===== config.mk =====
export PLATFORM = asap7
export DESIGN_NAME = mdu_seq
export DESIGN_NICKNAME = d
export VERILOG_FILES = /design/src/rtl/mdu_seq.sv
export SDC_FILE = /design/constraint.sdc
export NUM_CORES = 1
export LEC_CHECK = 0
export BUFFER_PORTS_ARGS = -buffer_cell BUFx2_ASAP7_75t_R
export CAP_MARGIN = 15
export CORE_ASPECT_RATIO = 1.4
export CORE_UTILIZATION = 37
export CORNER = TC
export CTS_BUF_LIST = BUFx16f_ASAP7_75t_R
export DETAILED_ROUTE_END_ITERATION = 10
export GPL_TIMING_DRIVEN = 0
export PLACE_DENSITY_LB_ADDON = 0.25
export SETUP_SLACK_MARGIN = 2.0
export SLEW_MARGIN = 20
export SYNTH_ARGS = -nofsm -noshare
export SYNTH_HDL_FRONTEND = slang
export SYNTH_SLANG_ARGS = --single-unit

===== constraint.sdc =====
# times in ps, capacitances in fF
create_clock -name clk -period 890 [get_ports clk]
set_input_delay 44.5 -clock clk [delete_from_list [all_inputs] [get_ports clk]]
set_output_delay 44.5 -clock clk [all_outputs]
set_load 3 [all_outputs]

===== src/rtl/mdu_seq.sv =====
// mdu_seq: iterative MULT/MULTU/DIV/DIVU sequencer (one bit per cycle) owning the HI/LO pair.
// Rev 1.0
`default_nettype none

module mdu_seq #(
  parameter int DATA_W = 32,
  parameter int CNT_W  = 5
) (
  input  logic              clk,
  input  logic              rst_n,
  input  logic              start,
  input  logic [1:0]        op,
  input  logic [DATA_W-1:0] rs_val,
  input  logic [DATA_W-1:0] rt_val,
  input  logic              flush,
  input  logic              hilo_access,
  input  logic              mthi,
  input  logic              mtlo,
  input  logic [DATA_W-1:0] wdata,
  output logic [DATA_W-1:0] hi,
  output logic [DATA_W-1:0] lo,
  output logic              busy,
  output logic              done,
  output logic              stall_req
);

  localparam logic [1:0] S_IDLE = 2'd0;
  localparam logic [1:0] S_RUN  = 2'd1;
  localparam logic [1:0] S_FIX  = 2'd2;
  localparam logic [CNT_W-1:0] CNT_LAST = CNT_W'(DATA_W - 1);

  logic [1:0]          state, next_state;
  logic [CNT_W-1:0]    cnt;
  logic [2*DATA_W-1:0] acc;
  logic [DATA_W-1:0]   divisor;
  logic                is_div, neg_q, neg_r;

  logic              op_div, op_signed, rs_neg, rt_neg, div_zero, accept;
  logic [DATA_W-1:0] rs_abs, rt_abs;

  assign op_div    = op[1];
  assign op_signed = ~op[0];
  assign rs_neg    = op_signed & rs_val[DATA_W-1];
  assign rt_neg    = op_signed & rt_val[DATA_W-1];
  assign rs_abs    = rs_neg ? -rs_val : rs_val;
  assign rt_abs    = rt_neg ? -rt_val : rt_val;
  assign div_zero  = op_div & (rt_val == '0);
  assign accept    = (state == S_IDLE) & start & ~flush;

  // acc holds {partial product, multiplier} for mult and {remainder, dividend/quotient} for div
  logic [DATA_W:0]     mul_sum, div_shift, div_diff;
  logic                div_ok;
  logic [2*DATA_W-1:0] mul_next, div_next, prod_fix;
  logic [DATA_W-1:0]   quo_fix, rem_fix;

  assign mul_sum   = {1'b0, acc[2*DATA_W-1:DATA_W]} + (acc[0] ? {1'b0, divisor} : {(DATA_W+1){1'b0}});
  assign mul_next  = {mul_sum, acc[DATA_W-1:1]};
  assign div_shift = {acc[2*DATA_W-1:DATA_W], acc[DATA_W-1]};
  assign div_diff  = div_shift - {1'b0, divisor};
  assign div_ok    = ~div_diff[DATA_W];
  assign div_next  = {(div_ok ? div_diff[DATA_W-1:0] : div_shift[DATA_W-1:0]), acc[DATA_W-2:0], div_ok};
  assign prod_fix  = neg_q ? -acc : acc;
  assign quo_fix   = neg_q ? -acc[DATA_W-1:0] : acc[DATA_W-1:0];
  assign rem_fix   = neg_r ? -acc[2*DATA_W-1:DATA_W] : acc[2*DATA_W-1:DATA_W];

  always_ff @(posedge clk or negedge rst_n) begin
    if (!rst_n) state <= S_IDLE;
    else        state <= next_state;
  end

  always_comb begin
    next_state = state;
    if (flush) begin
      next_state = S_IDLE;
    end else begin
      case (state)
        S_IDLE:  if (start && !div_zero) next_state = S_RUN;
        S_RUN:   if (cnt == CNT_LAST) next_state = S_FIX;
        S_FIX:   next_state = S_IDLE;
        default: next_state = S_IDLE;
      endcase
    end
  end

  always_comb begin
    busy      = (state != S_IDLE);
    stall_req = busy & (hilo_access | start);
  end

  always_ff @(posedge clk or negedge rst_n) begin
    if (!rst_n) begin
      cnt     <= '0;
      acc     <= '0;
      divisor <= '0;
      is_div  <= 1'b0;
      neg_q   <= 1'b0;
      neg_r   <= 1'b0;
      hi      <= '0;
      lo      <= '0;
      done    <= 1'b0;
    end else begin
      done <= 1'b0;
      if (accept) begin
        cnt     <= '0;
        acc     <= {{DATA_W{1'b0}}, rs_abs};
        divisor <= rt_abs;
        is_div  <= op_div;
        neg_q   <= rs_neg ^ rt_neg;
        neg_r   <= rs_neg;
        // divide by zero never enters RUN: HI/LO stay as they are
        if (div_zero) done <= 1'b1;
      end else if (!flush && state == S_RUN) begin
        acc <= is_div ? div_next : mul_next;
        cnt <= cnt + CNT_W'(1);
      end else if (!flush && state == S_FIX) begin
        if (is_div) begin
          hi <= rem_fix;
          lo <= quo_fix;
        end else begin
          hi <= prod_fix[2*DATA_W-1:DATA_W];
          lo <= prod_fix[DATA_W-1:0];
        end
        done <= 1'b1;
      end
      if (state == S_IDLE) begin
        if (mthi) hi <= wdata;
        if (mtlo) lo <= wdata;
      end
    end
  end

endmodule

`default_nettype wire

# Word-level counts from Yosys, hierarchy flattened
# Index checks and enable logic that the tools add are counted.
totals:
  ff_bits: 171
  inputBits: 105
  out_inout_bits: 67
  elab_cells: 76
classes:
  add_sub_neg: 8
  eq_ne: 5
  n_mux: 32
  bitwise: 11
  reduce_logical: 10
op_table:
  columns: ["operator", "n"]
  rows:
  - ["$mux W32", 18]
  - ["$mux W64", 4]
  - ["$neg A32 Y32", 4]
  - ["$neg A64 Y64", 1]
  - ["$add A32 B32 Y33", 1]
  - ["$sub A33 B32 Y33", 1]
  - ["$logic_not A32 Y1", 1]
  - ["$mux W5", 2]
  - ["$and A1 B1 Y1", 6]
  - ["$mux W2", 3]
  - ["$add A5 B1 Y5 const B", 1]
  - ["$eq A5 B5 Y1 const B", 1]
  - ["$mux W1", 4]
  - ["$pmux W2 S2", 1]
  - ["$reduce_bool A2 Y1", 2]
  - ["$logic_and A1 B1 Y1", 3]
  - ["$ne A3 B2 Y1 const B", 1]
  - ["$ne A3 B3 Y1 const B", 1]
  - ["$not A1 Y1", 3]
  - ["$eq A2 B1 Y1 const B", 1]
  - ["$eq A2 B2 Y1 const B", 1]
  - ["$logic_not A1 Y1", 2]
  - ["$logic_not A2 Y1", 1]
  - ["$reduce_and A2 Y1", 1]
  - ["other kinds (2)", 2]

# Depth between registers and ports, before layout
# Gate-level depths: netlist (run 1).
depth:
  ltp_word: 8
  mapped_depth: 19
  ltp_nobuf: 12

# Worst setup path after synthesis (run 1)
# OpenSTA, ideal clock, no wires.
synth_timing:
  path_type: "register to register"
  from: "reg acc[0]"
  to: "reg acc[57]"
  setup_time_ps: 21.7
  arrival_time_ps: 637.5
  required_time_ps: 868.3
  setup_slack_ps: 230.9
  stages_incl_launch_ff: 20
  n_path_buf: 7
  synth_period_minus_slack_ps: 659.1
  path_cell_list: "DFFASRHQNx1 > BUFx2 > BUFx2 > BUFx2 > BUFx2 > BUFx2 > BUFx2 > BUFx2 > OR3x1 > FAx1 > INVx1 > OR4x1 > OA21x2 > AO21x1 > AO21x1 > OA21x2 > OA22x2 > OA21x2 > XNOR2x2 > AO221x1"
synth_via:
  elab_chain_len: 5
synth_lines:
  columns: ["item", "line", "text"]
  rows:
  - ["start: declaration", "34", "logic [2*DATA_W-1:0] acc;"]
  - ["start signal: assignment", "105", "acc <= {{DATA_W{1'b0}}, rs_abs};"]
  - ["start signal: assignment", "113", "acc <= is_div ? div_next : mul_next;"]
  - ["$mux W32", "56", "assign mul_sum = {1'b0, acc[2*DATA_W-1:DATA_W]} + (acc[0] ? {1'b0, divisor} : {(DATA_W+1){1'b0}});"]
  - ["$add A32 B32 Y33", "56", null]
  - ["$mux W64", "113", null]
  - ["$mux W64", "112", "end else if (!flush && state == S_RUN) begin"]
  - ["$mux W64", "103", "if (accept) begin"]
# No other way between the ends. The select of a mux whose other input is x is not followed.
# A chain may end at the register's enable or synchronous reset.

# Worst setup path in the final report (run 1)
layout_timing:
  from: "reg acc[0]"
  to: "reg acc[59]"
# The elaborated chain is that of the path after synthesis.

==> summary.md, run 1 <==
| Metric | Value |
|---|---|
| Leak Pwr | 236.5 nW |
| Status | finished, final reports clean |
| Grt total ovfl | 0 |
| Crit path required time | between 900 and 1000 ps |
| CTS tree | built |
| Gpl congestion | 0.6415 |
| NumNets Final | 2632 |
| Crit Path Class | flop to flop |
| Reg2reg setup slack | 75 ps |
| Clk sink count | between 150 and 200 |
| M3 Use GR | 29.50% |
| FF+latch count, synth | 171 |
| M4 Usage GRT | about 2.8% |
| First-pass GRT wire length | 12970 µm |
| Vias per cell | between 8 and 9 |
| Max Cap Viol | 0 |
| Final cell count without fillers | roughly 2800 |
| Final setup TNS | 0 ps |
| Area growth syn-to-layout | 13.64% |
| Clock H-tree levels | 4 |
| Fin. max-slew vios | 0 |
| Final Setup Violations | 0 |
| Gr usage total | ~13% |
| Relative slew slack | 55.21% |
| Syn Area/Cell | approximately 0.12 µm² |
| Hold crit path type | primary input to flop |
| Die Y | 33.85 µm |
| Starting Density | 37.42% |
| Share of cells above drive strength 1 | 46.02% |
| R2R Path Start | acc[0] |
| Pwr dens | 6451 nW/µm² |
| Synth Cell Area | 268.1 µm² |
| Seq/Total Area, Yosys | 24.18% |
| Critical Path Start | acc[0] |
| Hold Violations, Final | 0 |
| Final ANT Viol Nets | 0 |
| Vias in the first global route | 20500 |
| Post-CTS Setup Bufs | 0 |
| Worst-margin pin slew | 143.3 ps |
| Fmax | 1.227 GHz |
| Distinct cell type count after synthesis | 39 |
| Minimum clock period | about 810 ps |
| Clock latency on the worst-skew pair | a little under 70 ps |
| Worst VDD drop | 2.629 mV |
| R2r endpoint | acc[59] |
| Data arrival, critical path | 859 ps |
| Clock transition at the registers of the reported paths | 16 ps |
| Placed wire-length estimate | between 7000 and 8000 µm |
| Routed vias | 22910 |
| Startpoint types | flop |
| CTS Root Cell | BUFx16f |
| Core box area | 716.5 µm² |
| R2R cell count | 19 |
| M2 usage | 25.16% |
| Fin crit share | between 90 and 100% |
| Top cell type by total area after synthesis | DFFASRHQNx1 |
| Largest fanout on the critical path | 10 |
| Pin count of the biggest net entering global routing | 61 |
| Top cell type's share of synthesized area | 24.18% |
| Min-Delay Path Depth | 2 |
| Min-delay src | wdata[0] |
| Cts bufs inserted | 17 |
| Post-CTS Hold Buffers | 5 |
| Row count | 117 |
| Yosys warning total | 1 |
| Post-synthesis instance total | 2157 |
| CP endpoint | acc[59] |
| Layout Skew | 9.095 ps |
| Area contributors post-synth | DFFASRHQNx1 (24%), XNOR2x2 (12%), OA21x2 (6.7%) |
| IO buf count | roughly 170 |
| Die Span X | 24.75 µm |
| DRT Wirelength | 9222 µm |
| Placed cell count | around 2700 |
| RSZ-0062 raised after global routing | false |
| Initial DRC count | 619 |
| WL per Instance | 3.327 µm |
| Die Footprint | 837.7 µm² |
| Global route hottest layer | M3 |
| Post-CTS sizing | 0 |
| Max Buffers Root-to-Sink | 2 |
| DRC Markers | 0 |
| Element type at the critical path end | flop |
| DRT Pass-1 Iters | 4 |
| Antenna diodes | 0 |
| Top Ports | 172 |
-- how the worst min path moves through the flow --
| stage | to | slack (ps) |
|---|---|---|
| final | hi[0] | 6 |
| after global placement | lo[0] | 70 |
| after global routing | hi[0] | 0.6 |
| after detailed placement | lo[12] | 43 |
| after floorplan | acc[0] | 23 |
| after CTS | hi[0] | 0.3 |
-- cell usage in the layout, fill, tap and decap left out, types with 13 or more instances in the layout --
cell type and count:
BUFx2 336, TIEHIx1 171, OA21x2 176, AO222x2 16, OR4x1 33, NAND2x1 103
XNOR2x2 204, AND2x2 145, AO221x1 63, BUFx16f 17, AO21x1 149, NOR3x1 13
AND3x1 93, AOI21x1 34, OAI21x1 17, NOR2x1 92, MAJx2 39, OA211x2 55
INVx1 208, OR5x1 22, DFFASRHQNx1 171, XOR2x2 47, AO32x1 20, AND5x1 17
AND4x1 33, OR2x2 77, OR3x1 90
-- cell type report --
cell class              instances  area, µm²
plain buffers                 161      11.74
clock buffers                  17      5.453
clock inverters                15      2.654
fillers                      3692      411.8
inverters                     207      9.054
multi-input cells            1617      182.4
flip-flops and latches        171      64.82
well taps                     234      6.823
tie cells                     171      7.480
repair buffers                179      14.22
-- state kept, by name, indices dropped and copies added, names as in the netlist --
name     flops
acc         64
cnt          5
divisor     32
done         1
hi          32
is_div       1
lo          32
neg_q        1
neg_r        1
state        2
-- where the power goes --
part / total (mW) / switching [mW] / leakage [nW] / internal, mW
registers: 0.343 / 0.0616 / 30.2 / 0.281
logic: 1.36 / 0.687 / 196 / 0.677
clock network: 0.258 / 0.117 / 10.7 / 0.141
-- synthesized netlist by cell type --
library cell and n:
AOI22x1 6, AND3x1 93, OA21x2 176, AND5x1 17, FAx1 2, AOI221x1 3, TIEHIx1 1, NOR2x1 92
OAI22x1 9, AO21x1 149, BUFx2 161, XNOR2x2 204, AO222x2 16, AO211x2 9, OR5x1 22, MAJx2 39
OA211x2 55, OA22x2 11, NAND3x1 6, AO33x2 5, AOI211x1 4, AND2x2 145, OR4x1 33, NAND2x1 103
OR3x1 90, AO31x2 5, AND4x1 33, OAI21x1 17, AO221x1 63, AO22x1 11, DFFASRHQNx1 171, OA222x2 3
AOI21x1 34, AO32x1 20, XOR2x2 47, NOR3x1 13, OA31x2 5, OR2x2 77, INVx1 207
-- metrics by stage --
step	setup WS (ps)	power (mW)	hold WS, ps	util (%)	area (µm²)
final	75.24	1.965	5.837	42.53	304.7
after global routing	67.12	2.018	0.5679	42.53	304.7
after CTS	92.48	1.950	0.2626	42.53	304.7
after detailed placement	92.61	1.691	43.16	41.34	296.2
after global placement	94.20	1.682	70.02	41.15	294.8
after floorplan	230.9	1.464	23.34	-	275.5
-- routing by layer --
metal / routed length (µm) / part of all wire (%)
M7: 3 / 0.033
M2: 2916 / 32
M5: 475 / 5.2
M3: 4971 / 54
M4: 853 / 9.2
M6: 0 / 0
-- kinds of logic (layout without fill, tap and decap cells) --
logic type	Yosys count	in the layout	synth area share (%)
fa+ha+maj	41	41	2.061
other cells	1	171	0.01631
buf+inv	368	579	7.755
compound gates	601	601	26.05
flops	171	171	24.18
xor+xnor	251	251	15.02
simple gates	724	724	24.92
-- critical path, cell delays in order, from the launching register on --
cell	delay, ps
DFFASRHQNx1	56
BUFx2	36
BUFx2	46
BUFx2	48
BUFx2	50
BUFx2	46
BUFx2	48
BUFx2	53
OR3x1	47
FAx1	43
INVx1	31
OR4x1	42
OA21x2	19
AO21x1	25
AO21x1	38
OA21x2	37
OA211x2	34
XNOR2x2	29
AO32x1	27
AO21x1	21
Power figures use the tool's default switching activity.
==> run 2, diff against run 1 <==
Settings changed: BUFFER_PORTS_ARGS -buffer_cell BUFx2_ASAP7_75t_R to default, DONT_BUFFER_PORTS from default to 1.
==> run 2 against run 1 <==
  * Via count shrank 1.9%
  * Global-route usage shrank 0.084 points
  * Register-to-register slack gained 5 ps
  * Hold slack gained 1.7 ps
  * Sequential power is essentially flat
  * Clock power grew 2%
  * Combinational power is essentially flat
  * Final area shrank 2.8%
  * Critical path depth is the same
  * Non-clock buffer count shrank 118
==> summary.md, run 2 (synthesis results as in run 1) <==
| Metric | Value |
|---|---|
| CTS Root Cell | BUFx16f |
| Cts bufs inserted | 17 (unchanged) |
| Die Span X | 24.75 µm (unchanged) |
| Clock share of power | 13.5% (+0.3 points) |
| Pwr dens | 6577 nW/µm² (+2.0%) |
| DP Worst Slack | 91.47 ps (-1.138 ps) |
| Max Buffers Root-to-Sink | 2 (unchanged) |
| Max Cap Viol | 0 (unchanged) |
| Area growth syn-to-layout | 10.44% |
| Reg power frac | 17.6% (+0.2 points) |
| Vias in the first global route | 19810 (-3.4%) |
| Crit path required time | 934 ps (about the same) |
| WL per Instance | 3.464 µm (+4.1%) |
| Element type at the critical path end | flop |
| Clock latency on the worst-skew pair | 67 ps (about the same) |
| First-pass GRT wire length | 12830 µm (-1.1%) |
| Post-CTS Setup Bufs | 0 (unchanged) |
| Sw frac | 44.20% (+0.14 points) |
| Status | finished, final reports clean |
| Final ANT Viol Nets | 0 (unchanged) |
| Gpl congestion | 0.6256 (-2.5%) |
| Final worst slack | 80.46 ps (+5.220 ps) |
| Final Power | 1.948 mW (-0.91%) |
| Int Power | 1.086 mW (-1.2%) |
| Layout Skew | 7.298 ps (-1.797 ps) |
| Gr usage total | 12.82% (-0.084 points) |
| Core box area | 716.5 µm² (unchanged) |
| Relative slew slack | 55.52% (+0.31 points) |
| Most flop-heavy register | acc |
| Data arrival, critical path | 853 ps (-6 ps) |
| IO buf count | 0 (-100%) |
| Final Setup Violations | 0 (unchanged) |
| DRT Pass-1 Iters | 4 (unchanged) |
| Grt total ovfl | 0 (unchanged) |
| Area of placed instances | 282.4 µm² (-4.7%) |
| CTS tree | built |
| Die Y | 33.85 µm (unchanged) |
| Largest fanout on the critical path | 10 (unchanged) |
| Starting Density | 37.42% (unchanged) |
| Fin. max-slew vios | 0 (unchanged) |
| Logic pwr share | 68.9% (-0.5 points) |
| Sw Pwr | 860.8 µW (-0.59%) |
| Hold crit path type | primary input to flop |
| DRC Markers | 0 (unchanged) |
| Most frequent cells in the layout | BUFx2 (219), INVx1 (207), XNOR2x2 (204), OA21x2 (176) |
| DRT Wirelength | 9193 µm (-0.31%) |
| Initial DRC count | 496 (-20%) |
| Fin crit share | 90.96% (-0.59 points) |
| Pin count of the biggest net entering global routing | 172 (+180%) |
| Fmax | 1.235 GHz (+0.65%) |
| Fin util | 41.33% (-1.2 points) |
| Row count | 117 (unchanged) |
| Commonest non-fill, non-tap cell in the layout | BUFx2 |
| Clk sink count | 171 (unchanged) |
| RSZ-0062 raised after global routing | false |
| Filler cells | 3637 (-1.5%) |
| Die Footprint | 837.7 µm² (unchanged) |
| Placed wire-length estimate | 7347 µm (-2.4%) |
| Top Ports | 172 (unchanged) |
| Clock transition at the registers of the reported paths | 16 ps (about the same) |
| Hold Violations, Final | 0 (unchanged) |
| Post-CTS Hold Buffers | 56 (+51) |
| Startpoint types | flop |
| Routed vias | 22470 (-1.9%) |
| Worst VDD drop | 2.524 mV (-4.0%) |
| Fin area | 296.1 µm² (-2.8%) |
| Vias per cell | 8.465 (+2.4%) |
| Worst-margin pin slew | 142.4 ps (-0.9769 ps) |
| Minimum clock period | 809.5 ps (-5.220 ps) |
| Leak Pwr | 227.9 nW (-3.6%) |
| Final setup TNS | 0 ps (unchanged) |
| Max reg flops | 64 (unchanged) |
| Crit Path Class | flop to flop |
| Clock H-tree levels | 4 (unchanged) |
| NumNets Final | 2514 (-4.5%) |
| Antenna diodes | 0 (unchanged) |
| Share of cells above drive strength 1 | 43.43% (-2.6 points) |
[run 2: area by class of cell]
type | count | area (µm²) | share of cell area, %
multi-input combinational | 1617 | 182.4 | 61.62
sequential | 171 | 64.82 | 21.89
buffer | 161 | 11.74 | 3.964
inverter | 207 | 9.054 | 3.058
tie | 171 | 7.480 | 2.526
tap | 234 | 6.823 | 2.305
clock buffer | 17 | 5.453 | 1.842
timing repair buffer | 61 | 5.278 | 1.783
clock inverter | 15 | 3.003 | 1.014
[run 2: worst paths after layout]
path                                  from           to  slack [ps]  cells past startpoint
worst max-delay path                acc[0]      acc[59]          80                     19
worst min-delay path            rs_val[31]      acc[31]           8                      2
worst max register to register      acc[0]      acc[59]          80                     19
worst min register to register      cnt[4]     state[1]          71                      2
max in group asynchronous            rst_n  divisor[20]         758                      4
min in group asynchronous            rst_n       lo[12]          15                      3
[run 2: worst max-delay path, stage by stage, from the launching register on]
cell and delay [ps]:
DFFASRHQNx1 55, BUFx2 35, BUFx2 46, BUFx2 48, BUFx2 50, BUFx2 46
BUFx2 48, BUFx2 53, OR3x1 48, FAx1 42, INVx1 28, OR4x1 42
OA21x2 20, AO21x1 25, AO21x1 39, OA21x2 37, OA211x2 35, XNOR2x2 29
AO32x1 27, AO21x1 20
[run 2: power groups by stage]
| stage | Sequential, mW | Combinational (mW) | Clock (mW) |
|---|---|---|---|
| global route | 0.346 | 1.38 | 0.272 |
| finish | 0.342 | 1.34 | 0.264 |
| CTS | 0.342 | 1.32 | 0.265 |
| global placement | 0.346 | 1.30 | 0 |
| floorplan | 0.333 | 1.13 | 0 |
| detailed placement | 0.347 | 1.31 | 0 |
[run 2: per-stage QoR]
stage / cells / hold slack, ps
2_1_floorplan: 2327 / 23.34
6_report: 2654 / 7.523
3_3_place_gp: 2561 / 29.26
3_5_place_dp: 2561 / 29.19
4_1_cts: 2649 / 0.1423
5_1_grt: 2654 / 2.552
[run 2: per-layer routing]
metal	wire, µm	part of all wire, %	GRT usage [%]	vias up
M1	-	-	-	7888
M2	2880	31	24.46	12750
M3	4913	53	29.35	1582
M4	900	9.8	3.370	246
M5	499	5.4	4.800	0
M6	0	0	0	0
M7	0	0	0	-
==> run 3, diff against run 2 <==
Settings changed: CORE_ASPECT_RATIO 1.4 to 0.6, RECOVER_POWER from default to 100.
==> run 3 against run 2 <==
  * Clock-buffer cell count is the same
  * Clock power fell by 6%
  * First-iteration DRC count rose by 32%
  * Die area up 0.25%
  * Final cell count shrank 0.45%
  * Total power rose by 1.7%
  * Critical path type unchanged
  * Critical endpoint is now acc[57]
  * Largest power group unchanged
==> summary.md, run 3 (synthesis results as in run 1) <==
| Metric | Value |
|---|---|
| Die Y | 22.85 µm (-32%) |
| Placed wire-length estimate | 7835 µm (+6.6%) |
| Clock latency on the worst-skew pair | 70 ps (+3 ps) |
| Clock share of power | 12.5% (-1.0 points) |
| Die Span X | 36.75 µm (+48%) |
| Grt total ovfl | 0 (unchanged) |
| Crit path max-delay family | buffers and inverters |
| CTS Root Cell | BUFx16f |
| DP Worst Slack | 71.80 ps (-19.68 ps) |
| Fmax | 1.192 GHz (-3.5%) |
| Crit path required time | 933 ps (about the same) |
| Data arrival, critical path | 882 ps (+28 ps) |
| Sw Pwr | 897.7 µW (+4.3%) |
| Reg power frac | 17.7% (about the same) |
| Clock transition at the registers of the reported paths | 14 ps (-2 ps) |
| Vias per cell | 9.056 (+7.0%) |
| Post-CTS Setup Bufs | 0 (unchanged) |
| Final Setup Violations | 0 (unchanged) |
| First-pass GRT wire length | 13290 µm (+3.6%) |
| Int Power | 1.083 mW (-0.27%) |
| Clock H-tree levels | 4 (unchanged) |
| Worst-margin pin slew | 300.1 ps (+157.8 ps) |
| Post-CTS Hold Buffers | 87 (+55%) |
| Commonest non-fill, non-tap cell in the layout | BUFx2 |
| Largest fanout on the critical path | 10 (unchanged) |
| R2r endpoint | acc[57] |
| Gpl congestion | 0.6644 (+6.2%) |
| Crit-path most repeated cell | BUFx2 |
| Final worst slack | 51.39 ps (-29.07 ps) |
| Fin util | 41.42% (+0.095 points) |
| DRC Markers | 0 (unchanged) |
| RSZ-0062 raised after global routing | false |
| Routed vias | 23930 (+6.5%) |
| Antenna diodes | 0 (unchanged) |
| Final cell count without fillers | 2642 (-0.45%) |
| Fin crit share | 94.23% (+3.3 points) |
| Min-delay src | wdata[18] |
| Max Cap Viol | 0 (unchanged) |
| Logic pwr share | 69.8% (+0.9 points) |
| Final ANT Viol Nets | 0 (unchanged) |
| Cts bufs inserted | 17 (unchanged) |
| R2R Path Start | acc[0] |
| Initial DRC count | 656 (+32%) |
| Status | finished, final reports clean |
| Area growth syn-to-layout | 10.08% |
| Leak Pwr | 227.7 nW (-0.11%) |
| DRT Pass-1 Iters | 4 (unchanged) |
| Clk sink count | 171 (unchanged) |
| Vias in the first global route | 19640 (-0.86%) |
| Top Ports | 172 (unchanged) |
| Slowest cell on the critical path | DFFASRHQNx1 |
| Minimum clock period | 838.6 ps (+29.07 ps) |
| Critical Path, Cell by Cell | BUFx2 > BUFx2 > BUFx2 > BUFx2 > BUFx2 > BUFx2 > BUFx2 > OR3x1 > FAx1 > INVx1 > OR4x1 > OA21x2 > AO21x1 > AO21x1 > OA21x2 > OA22x2 > OA21x2 > XNOR2x2 > AO221x1 |
| DRT Wirelength | 9683 µm (+5.3%) |
| Worst Hold Path EP | lo[18] |
| Number of buffers and inverters on the critical path | 8 (unchanged) |
| Hold crit path type | primary input to flop |
| Row count | 76 (-35%) |
| Sw frac | 45.31% (+1.1 points) |
| Startpoint types | flop |
| Layout Skew | 10.86 ps (+3.563 ps) |
| R2R cell count | 19 (unchanged) |
| IO buf count | 0 (unchanged) |
| Final setup TNS | 0 ps (unchanged) |
| Share of cells above drive strength 1 | 44.06% (+0.63 points) |
| Worst VDD drop | 2.812 mV (+11%) |
| Reg2reg setup slack | 51 ps (-29 ps) |
| Placed cell count | 2518 (-1.7%) |
| CTS tree | built |
| Pin count of the biggest net entering global routing | 172 (unchanged) |
| Min-Delay Path Depth | 2 (unchanged) |
| Crit Path Class | flop to flop |
| Max reg flops | 64 (unchanged) |
| Pwr dens | 6714 nW/µm² (+2.1%) |
| Element type at the critical path end | flop |
| NumNets Final | 2545 (+1.2%) |
| Max stage delay on crit path | 54 ps (about the same) |
| Die Footprint | 839.8 µm² (+0.25%) |
| Core box area | 712.5 µm² (-0.55%) |
| Relative slew slack | 6.204% (-49 points) |
| Starting Density | 37.63% (+0.21 points) |
| Hold Violations, Final | 0 (unchanged) |
| Hold_ws | 3.519 ps (-4.004 ps) |
| Fin. max-slew vios | 0 (unchanged) |
| WL per Instance | 3.665 µm (+5.8%) |
| Gr usage total | 13.36% (+0.54 points) |
| Max Buffers Root-to-Sink | 2 (unchanged) |
| Most frequent cells in the layout | BUFx2 (252), INVx1 (209), XNOR2x2 (204), OA21x2 (176) |
| Most flop-heavy register | acc |
## run 3: cell count changes in the layout (fill, tap and decap cells not counted), sizes merged
cell     previous run  this run
CKINVDC             6         3
BUF               239       270
INV               216       219
## run 3: layer usage
layer / vias up / share of wire [%] / global-route usage [%] / wire length [µm]
M3: 2609 / 35 / 19.16 / 3426
M6: 2 / 0.14 / 0 / 14
M4: 231 / 24 / 11.44 / 2277
M5: 26 / 2.0 / 1.900 / 190
M7: - / 0.010 / 0 / 1
M1: 7950 / - / - / -
M2: 13110 / 39 / 34.52 / 3774
## run 3: final cells by class
class                           instances  area, µm²
Fill cell                            3497      417.4
Clock inverter                         15      1.837
Inverter                              207      9.054
Timing Repair Buffer                   92      6.736
Buffer                                161      11.74
Tie cell                              171      7.480
Tap cell                              191      5.570
Clock buffer                           17      5.453
Sequential cell                       171      64.82
Multi-Input combinational cell       1617      182.4
## run 3: worst register-to-register path: cells and delay by family, from the launching register on
kind            cells  stage delay [ps]
fa+ha+maj           1               42
simple gates        2               93
compound gates      7              216
flops               1               54
xor+xnor            1               31
buf+inv             8              381
## run 3: power groups by stage
stage          registers, mW  clock network, mW  logic (mW)
2_1_floorplan          0.333                  0        1.13
3_3_place_gp           0.351                  0        1.33
3_5_place_dp           0.352                  0        1.33
4_1_cts                0.348              0.248        1.35
5_1_grt                0.354              0.256        1.41
6_report               0.351              0.247        1.38
## run 3: how the worst max path moves through the flow
stage | end | start | slack, ps | depth (start not counted)
2_1_floorplan | acc[57] | acc[0] | 231 | 19
3_5_place_dp | acc[59] | acc[0] | 72 | 19
3_3_place_gp | acc[59] | acc[0] | 71 | 19
6_report | acc[57] | acc[0] | 51 | 19
5_1_grt | acc[57] | acc[0] | 43 | 19
4_1_cts | acc[57] | acc[0] | 67 | 19
## run 3: per-stage QoR
step | power [mW] | area [µm²]
floorplan | 1.464 | 275.5
global placement | 1.679 | 281.1
detailed placement | 1.685 | 281.1
CTS | 1.948 | 294.8
global route | 2.022 | 295.1
finish | 1.981 | 295.1
